### src/rtl/mips_pkg.sv
// Shared MIPS subset definitions: opcodes, functs, ALU ops, FSM states.
// Also holds the 32-bit ALU evaluation helper.
package mips_pkg;

  localparam logic [5:0] OP_R    = 6'h00;
  localparam logic [5:0] OP_J    = 6'h02;
  localparam logic [5:0] OP_BEQ  = 6'h04;
  localparam logic [5:0] OP_ADDI = 6'h08;
  localparam logic [5:0] OP_LW   = 6'h23;
  localparam logic [5:0] OP_SW   = 6'h2B;

  localparam logic [5:0] FUNCT_ADD = 6'h20;
  localparam logic [5:0] FUNCT_SUB = 6'h22;
  localparam logic [5:0] FUNCT_AND = 6'h24;
  localparam logic [5:0] FUNCT_OR  = 6'h25;
  localparam logic [5:0] FUNCT_SLT = 6'h2A;

  typedef enum logic [2:0] {
    ALU_ADD,
    ALU_SUB,
    ALU_AND,
    ALU_OR,
    ALU_SLT
  } alu_op_e;

  typedef enum logic [2:0] {
    S_BOOT,
    S_FETCH,
    S_DECODE,
    S_EXEC,
    S_MEM,
    S_WB,
    S_HALT
  } state_e;

  function automatic logic [31:0] alu_f(
    input alu_op_e     op,
    input logic [31:0] a,
    input logic [31:0] b
  );
    logic [31:0] r;
    case (op)
      ALU_SUB: r = a - b;
      ALU_AND: r = a & b;
      ALU_OR:  r = a | b;
      ALU_SLT: r = {31'b0, $signed(a) < $signed(b)};
      default: r = a + b;
    endcase
    return r;
  endfunction

endpackage

### src/rtl/mc_control.sv
// mc_control: next-state and datapath-enable decode for multicycle_core.
// In: state, opcode, funct, zero, misaligned, mem_ready, wd_expire. Out: state_d, enables/selects.
module mc_control
  import mips_pkg::*;
(
  input  state_e     state,
  input  logic [5:0] opcode,
  input  logic [5:0] funct,
  input  logic       zero,
  input  logic       misaligned,
  input  logic       mem_ready,
  input  logic       wd_expire,
  output state_e     state_d,
  output logic       ir_we,
  output logic       pc_inc,
  output logic       pc_jump,
  output logic       pc_branch,
  output logic       ab_we,
  output alu_op_e    alu_op,
  output logic       alu_imm,
  output logic       alu_out_we,
  output logic       mdr_we,
  output logic       rf_we,
  output logic       rf_dst_rd,
  output logic       rf_from_mdr,
  output logic       err_set
);

  logic is_r;
  logic is_mem;
  logic legal;

  always_comb begin
    is_r   = opcode == OP_R;
    is_mem = (opcode == OP_LW) || (opcode == OP_SW);
    if (is_r) begin
      legal = funct inside {FUNCT_ADD, FUNCT_SUB,
                            FUNCT_AND, FUNCT_OR, FUNCT_SLT};
    end else begin
      legal = opcode inside {OP_J, OP_BEQ, OP_ADDI,
                             OP_LW, OP_SW};
    end

    unique case (1'b1)
      opcode == OP_BEQ:           alu_op = ALU_SUB;
      is_r && funct == FUNCT_SUB: alu_op = ALU_SUB;
      is_r && funct == FUNCT_AND: alu_op = ALU_AND;
      is_r && funct == FUNCT_OR:  alu_op = ALU_OR;
      is_r && funct == FUNCT_SLT: alu_op = ALU_SLT;
      default:                    alu_op = ALU_ADD;
    endcase
    alu_imm = (opcode == OP_ADDI) || is_mem;

    state_d     = state;
    ir_we       = 1'b0;
    pc_inc      = 1'b0;
    pc_jump     = 1'b0;
    pc_branch   = 1'b0;
    ab_we       = 1'b0;
    alu_out_we  = 1'b0;
    mdr_we      = 1'b0;
    rf_we       = 1'b0;
    rf_dst_rd   = is_r;
    rf_from_mdr = opcode == OP_LW;
    err_set     = 1'b0;

    unique case (state)
      S_BOOT: state_d = S_FETCH;
      S_FETCH: begin
        if (mem_ready) begin
          ir_we   = 1'b1;
          pc_inc  = 1'b1;
          state_d = S_DECODE;
        end else if (wd_expire) begin
          err_set = 1'b1;
          state_d = S_HALT;
        end
      end
      S_DECODE: begin
        ab_we = 1'b1;
        if (!legal) begin
          state_d = S_HALT;
        end else if (opcode == OP_J) begin
          pc_jump = 1'b1;
          state_d = S_FETCH;
        end else begin
          state_d = S_EXEC;
        end
      end
      S_EXEC: begin
        unique case (1'b1)
          opcode == OP_BEQ: begin
            pc_branch = zero;
            state_d   = S_FETCH;
          end
          is_mem: begin
            // Misaligned access halts before any request goes out.
            if (misaligned) begin
              state_d = S_HALT;
            end else begin
              alu_out_we = 1'b1;
              state_d    = S_MEM;
            end
          end
          default: begin
            alu_out_we = 1'b1;
            state_d    = S_WB;
          end
        endcase
      end
      S_MEM: begin
        if (mem_ready) begin
          if (opcode == OP_SW) begin
            state_d = S_FETCH;
          end else begin
            mdr_we  = 1'b1;
            state_d = S_WB;
          end
        end else if (wd_expire) begin
          err_set = 1'b1;
          state_d = S_HALT;
        end
      end
      S_WB: begin
        rf_we   = 1'b1;
        state_d = S_FETCH;
      end
      default: state_d = S_HALT;
    endcase
  end

endmodule

### src/rtl/multicycle_core.sv
// multicycle_core: FSM-sequenced MIPS subset core on one shared memory port.
// Ports: clk, rst (async low), mem_* handshake, halted, err_timeout, pc_dbg.
module multicycle_core
  import mips_pkg::*;
#(
  parameter int                ADDR_W   = 32,
  parameter logic [ADDR_W-1:0] RESET_PC = '0,
  parameter int                TIMEOUT  = 0
) (
  input  logic              clk,
  input  logic              rst,
  output logic              mem_req,
  output logic              mem_we,
  output logic [ADDR_W-1:0] mem_addr,
  output logic [31:0]       mem_wdata,
  input  logic [31:0]       mem_rdata,
  input  logic              mem_ready,
  output logic              halted,
  output logic              err_timeout,
  output logic [ADDR_W-1:0] pc_dbg
);

  localparam logic [ADDR_W-1:0] JMASK =
    ADDR_W'(32'h0FFF_FFFF);

  state_e            state_q, state_d;
  logic [ADDR_W-1:0] pc_q, pc_d;
  logic [31:0]       ir_q, ir_d;
  logic [31:0]       a_q, a_d;
  logic [31:0]       b_q, b_d;
  logic [31:0]       alu_out_q, alu_out_d;
  logic [31:0]       mdr_q, mdr_d;
  logic [31:0]       wait_q, wait_d;
  logic              err_q, err_d;
  logic [31:0]       rf_q [32];

  logic    ir_we, pc_inc, pc_jump, pc_branch;
  logic    ab_we, alu_imm, alu_out_we, mdr_we;
  logic    rf_we, rf_dst_rd, rf_from_mdr, err_set;
  alu_op_e alu_op;

  logic [5:0]  opcode, funct;
  logic [4:0]  rs, rt, rd, wr_idx;
  logic [31:0] simm, alu_b, alu_res, wr_data;
  logic        zero, misaligned, req, wd_expire;

  assign opcode = ir_q[31:26];
  assign rs     = ir_q[25:21];
  assign rt     = ir_q[20:16];
  assign rd     = ir_q[15:11];
  assign funct  = ir_q[5:0];
  assign simm   = {{16{ir_q[15]}}, ir_q[15:0]};

  assign alu_b      = alu_imm ? simm : b_q;
  assign alu_res    = alu_f(alu_op, a_q, alu_b);
  assign zero       = a_q == b_q;
  assign misaligned = |alu_res[1:0];
  assign req        = state_q inside {S_FETCH, S_MEM};

  // Fires on the last tolerated wait cycle so HALT lands on the next edge.
  assign wd_expire = (TIMEOUT != 0) && req && !mem_ready
                     && (wait_q == 32'(TIMEOUT - 1));

  assign wr_idx  = rf_dst_rd ? rd : rt;
  assign wr_data = rf_from_mdr ? mdr_q : alu_out_q;

  mc_control u_ctrl (
    .state       (state_q),
    .opcode      (opcode),
    .funct       (funct),
    .zero        (zero),
    .misaligned  (misaligned),
    .mem_ready   (mem_ready),
    .wd_expire   (wd_expire),
    .state_d     (state_d),
    .ir_we       (ir_we),
    .pc_inc      (pc_inc),
    .pc_jump     (pc_jump),
    .pc_branch   (pc_branch),
    .ab_we       (ab_we),
    .alu_op      (alu_op),
    .alu_imm     (alu_imm),
    .alu_out_we  (alu_out_we),
    .mdr_we      (mdr_we),
    .rf_we       (rf_we),
    .rf_dst_rd   (rf_dst_rd),
    .rf_from_mdr (rf_from_mdr),
    .err_set     (err_set)
  );

  always_comb begin
    pc_d = pc_q;
    unique case (1'b1)
      pc_inc:    pc_d = pc_q + ADDR_W'(4);
      pc_jump:   pc_d = (pc_q & ~JMASK)
                        | ADDR_W'({ir_q[25:0], 2'b00});
      pc_branch: pc_d = pc_q
                        + ADDR_W'({simm[29:0], 2'b00});
      default:   pc_d = pc_q;
    endcase
    ir_d      = ir_we ? mem_rdata : ir_q;
    a_d       = ab_we ? rf_q[rs] : a_q;
    b_d       = ab_we ? rf_q[rt] : b_q;
    alu_out_d = alu_out_we ? alu_res : alu_out_q;
    mdr_d     = mdr_we ? mem_rdata : mdr_q;
    wait_d    = (req && !mem_ready) ? wait_q + 32'd1 : '0;
    err_d     = err_q | err_set;
  end

  always_ff @(posedge clk or negedge rst) begin
    if (!rst) begin
      state_q   <= S_BOOT;
      pc_q      <= RESET_PC;
      ir_q      <= '0;
      a_q       <= '0;
      b_q       <= '0;
      alu_out_q <= '0;
      mdr_q     <= '0;
      wait_q    <= '0;
      err_q     <= 1'b0;
      for (int i = 0; i < 32; i++) rf_q[i] <= '0;
    end else begin
      state_q   <= state_d;
      pc_q      <= pc_d;
      ir_q      <= ir_d;
      a_q       <= a_d;
      b_q       <= b_d;
      alu_out_q <= alu_out_d;
      mdr_q     <= mdr_d;
      wait_q    <= wait_d;
      err_q     <= err_d;
      if (rf_we && wr_idx != 5'd0) rf_q[wr_idx] <= wr_data;
    end
  end

  // Request outputs decode from state and held registers only.
  assign mem_req   = req;
  assign mem_we    = (state_q == S_MEM) && (opcode == OP_SW);
  assign mem_addr  = (state_q == S_FETCH) ? pc_q :
                     (state_q == S_MEM) ? alu_out_q[ADDR_W-1:0] :
                     '0;
  assign mem_wdata = (state_q == S_MEM) ? b_q : '0;

  assign halted      = state_q == S_HALT;
  assign err_timeout = err_q;
  assign pc_dbg      = pc_q;

endmodule

### config.mk
export PLATFORM = ihp-sg13g2
export DESIGN_NAME = multicycle_core
export DESIGN_NICKNAME = d
export VERILOG_FILES = /design/src/rtl/mips_pkg.sv /design/src/rtl/mc_control.sv /design/src/rtl/multicycle_core.sv
export SDC_FILE = /design/constraint.sdc
export NUM_CORES = 2
export LEC_CHECK = 0
export BUFFER_PORTS_ARGS = -buffer_cell sg13g2_buf_2
export CORE_AREA = 20 20 606 726
export CTS_BUF_LIST = sg13g2_buf_16
export CTS_CLUSTER_DIAMETER = 60
export DETAILED_ROUTE_END_ITERATION = 8
export DIE_AREA = 0 0 626 746
export HOLD_SLACK_MARGIN = 0.12
export MAX_ROUTING_LAYER = Metal4
export PLACE_DENSITY = 0.43
export SLEW_MARGIN = 5
export SYNTH_ARGS = -nofsm -noshare
export SYNTH_HDL_FRONTEND = slang
export SYNTH_SLANG_ARGS = --single-unit
### constraint.sdc
create_clock -name clk -period 3 [get_ports clk]
set_input_delay 0.45 -clock clk [delete_from_list [all_inputs] [get_ports clk]]
set_output_delay 0.45 -clock clk [all_outputs]
set_load 0.03 [all_outputs]
==> results.md <==
* CP Capture Type: register
* CTS Sinks at 1185
* Syn Area/Cell at 18.4 µm²
* Fill cells at 26100
* Critical Path RT at 3.36 ns
* Net Switching at 5.90 mW
* Clock tree buffer depth at 4
* PwrDens at 267 mW/mm²
* Final #Nets at 7992
* Register share of total power at 0.554
* CTS root buffer: buf_16
* Post-Place Cells at 7607
* WL final at 365 mm
* Cell Area, Synth at 0.123 mm²
* DR pass1 iterations at 7
* Core footprint at 0.412 mm²
* Crit start category: register
* Origin of the worst setup path: b_q[29]
* Clock transition at path regs at 0.02 ns
* DRT antenna net count at 0
* Final HPWL DP at 285 mm
* Leakage power at 17500 nW
* Crit path DAT at 3.94 ns
* Setup WS post-layout at -0.583 ns
* CTS tree: done
* I/O pins at 135
* Tmin final at 3.58 ns
* Vias per cell at 7.17
* Worst-margin pin slew at 0.776 ns
* Flop2flop setup slack at -0.58 ns
* Yosys top cell area share at 0.472
* # setup viols final at 52
* DR iter-0 viols at 3581
* Max-fanout violation count at 3
* Max Freq at 279 MHz
* Most frequent cells in the layout: buf_1, dfrbpq_1, o21ai_1
* Die Y at 746 µm
* Hold Path End: rf_q[857]
* PortBufs at 131
* Tapcell count at 0
* Status: complete, but fails checks
* Non-Filler Instances at 8031
* Total power at 38.5 mW
* Leading cell type in the layout, fill and taps excluded: buf_1
* Pin count of the biggest net entering global routing at 17
* Int Power at 32.6 mW
* WS Path Type: reg2reg
* Cts bufs inserted at 215
* DR vias at 57500
* Global route total overflow at 0
* Largest cells by area after synthesis: dfrbpq_1, mux4_1, o21ai_1
* YS warnings at 1
* Yosys top cell by area: dfrbpq_1
* R2R depth at 26
* Crit-path max FO at 4
* Netlist cell types at 36
* Die area at 0.467 mm²
* Share of cells above drive strength 1 at 0.112
* Gate power share at 0.009
* Clk Latency, worst-skew pair at 0.47 ns
* Final period util at 1.19
* Worst hold start: rf_q[857]
* Failing checks: max-fanout violations, negative setup slack
* Sequential share of the synthesized area at 0.472
* Worst VDD drop at 18.6 mV
* Row count at 186
* RSZ-0062 raised after global routing: true
* Hold Crit Class: reg2reg
* #FFs+latches synth at 1185
* Depth of the CTS H-tree at 5
* Final Slew Violations at 0
* Power share of the clock group at 0.437
* Clk_skew at 0.0440 ns
* Layout Utilization at 0.351
* Hold Crit Depth at 2
* Post-Synthesis Cells at 6690
* Synth-to-layout area growth at 17.2%
* Initial antenna violation count at 12
* Slew HR at 0.691
* Die width at 626 µm
* Setup TNS at -19.63 ns
* Final hold vios at 0
* All-Layer GR Usage at 0.134
* Initial Utilization at 0.299
* # DRC at 0
* Max Cap Viol at 0
* Reg2reg start: b_q[29]
* First-pass GRT wire length at 510 mm
* Sw frac at 0.153
* DR WL/cell at 45.5 µm
* R2R Path End: pc_dbg[31]
* Vias in the first global route at 57900
* GP Congestion at 0.604
[layer usage]
metal   track usage  wire [µm]  vias up
Metal1            -          -    27900
Metal2        0.233     187000    28300
Metal3        0.160     165000     1335
Metal4      0.00329      12900        0
Metal5            -          0        -
[cell usage after synthesis (all sizes together)]
cell type     n
nand4        30
o21ai      1006
mux2        156
nand3        79
buf         847
or4           4
a22oi       114
xnor2        73
and2         72
and3         14
xor2         57
nand2       937
mux4        552
nor2b        76
nor2        459
dfrbpq     1185
nand3b       13
tielo         1
and4          9
a21o         46
or3           8
inv         140
a221oi       64
a21oi       530
nor4         31
or2          31
nand2b       78
nor3         78
[power by group through the flow]
stage | registers, mW | logic (mW) | clock network [mW]
after floorplan | 21.5 | 0.00462 | 0
after global placement | 21.5 | 0.327 | 0
after detailed placement | 21.5 | 0.329 | 0
after CTS | 21.3 | 0.355 | 16.9
after global routing | 21.3 | 0.383 | 17.5
final | 21.3 | 0.352 | 16.8
[registers in the layout, indices dropped and copies added (netlist names)]
signal     cells
rf_q         992
state_q        3
ir_q          32
alu_out_q     32
pc_dbg        30
b_q           32
mdr_q         32
a_q           32
[through the flow]
stage | setup WS [ns] | hold slack [ns] | cell area [µm²]
2_1_floorplan | -0.0172 | 0.269 | 123000
3_3_place_gp | -0.656 | 0.281 | 131000
3_5_place_dp | -0.616 | 0.286 | 131000
4_1_cts | -0.411 | 0.128 | 144000
5_1_grt | -0.856 | 0.185 | 144000
6_report | -0.583 | 0.291 | 144000
[worst max-delay path by stage]
stage	end	slack, ns	depth (start not counted)
3_5_place_dp	pc_dbg[31]	-0.62	21
6_report	pc_dbg[31]	-0.58	26
5_1_grt	pc_dbg[31]	-0.86	26
2_1_floorplan	alu_out_q[0]	-0.02	27
4_1_cts	pc_dbg[31]	-0.41	25
3_3_place_gp	pc_dbg[31]	-0.66	24
[cell type report]
type	count	area, µm²	area share
diodes	12	65.3	0.000452
clock buffers	229	10400	0.0720
clock inverters	50	383	0.00265
inverters	140	762	0.00528
multi-input cells	4517	58200	0.403
flip-flops and latches	1185	58100	0.402
tie cells	3	21.8	0.000151
repair buffers	1895	16500	0.114
[what timing repair did]
item | CTS | global route
hold buffers | 29 | 3
setup endpoints to repair | 53 | 56
pin swaps | 64 | 54
setup buffers | 61 | 55
cloned | 0 | 0
gates resized for setup | 92 | 55
endpoints found under the hold margin | 53 | 3
[cells by family (layout without fill, tap and decap cells)]
logic type                Yosys count  in the layout  share of synthesized area
DFF                              1185           1185                      0.472
muxes                             708            708                      0.194
other                               1             15                  0.0000590
xor gates and xnor gates          130            130                     0.0153
and+or+nand+nor                  1919           1919                      0.124
buffers and inverters             987           2314                     0.0594
AOI/OAI and AO/OA                1760           1760                      0.136
[critical path, cell delays in order, from the launching register on]
cell and delay [ns]:
dfrbpq_2 0.18, xnor2_1 0.14, buf_2 0.12, nand4_1 0.17
nor4_2 0.22, buf_2 0.14, buf_1 0.08, nand3_1 0.08
buf_4 0.10, buf_4 0.08, o21ai_1 0.13, a221oi_1 0.11
o21ai_1 0.06, nand3_1 0.12, a22oi_1 0.15, buf_8 0.11
nor3_2 0.04, nor4_2 0.24, buf_1 0.14, a21oi_2 0.08
or4_1 0.20, nor4_2 0.14, nand4_1 0.22, nor2_2 0.11
mux2_1 0.12, o21ai_1 0.06, a21o_1 0.12
Power figures use the tool's default switching activity.
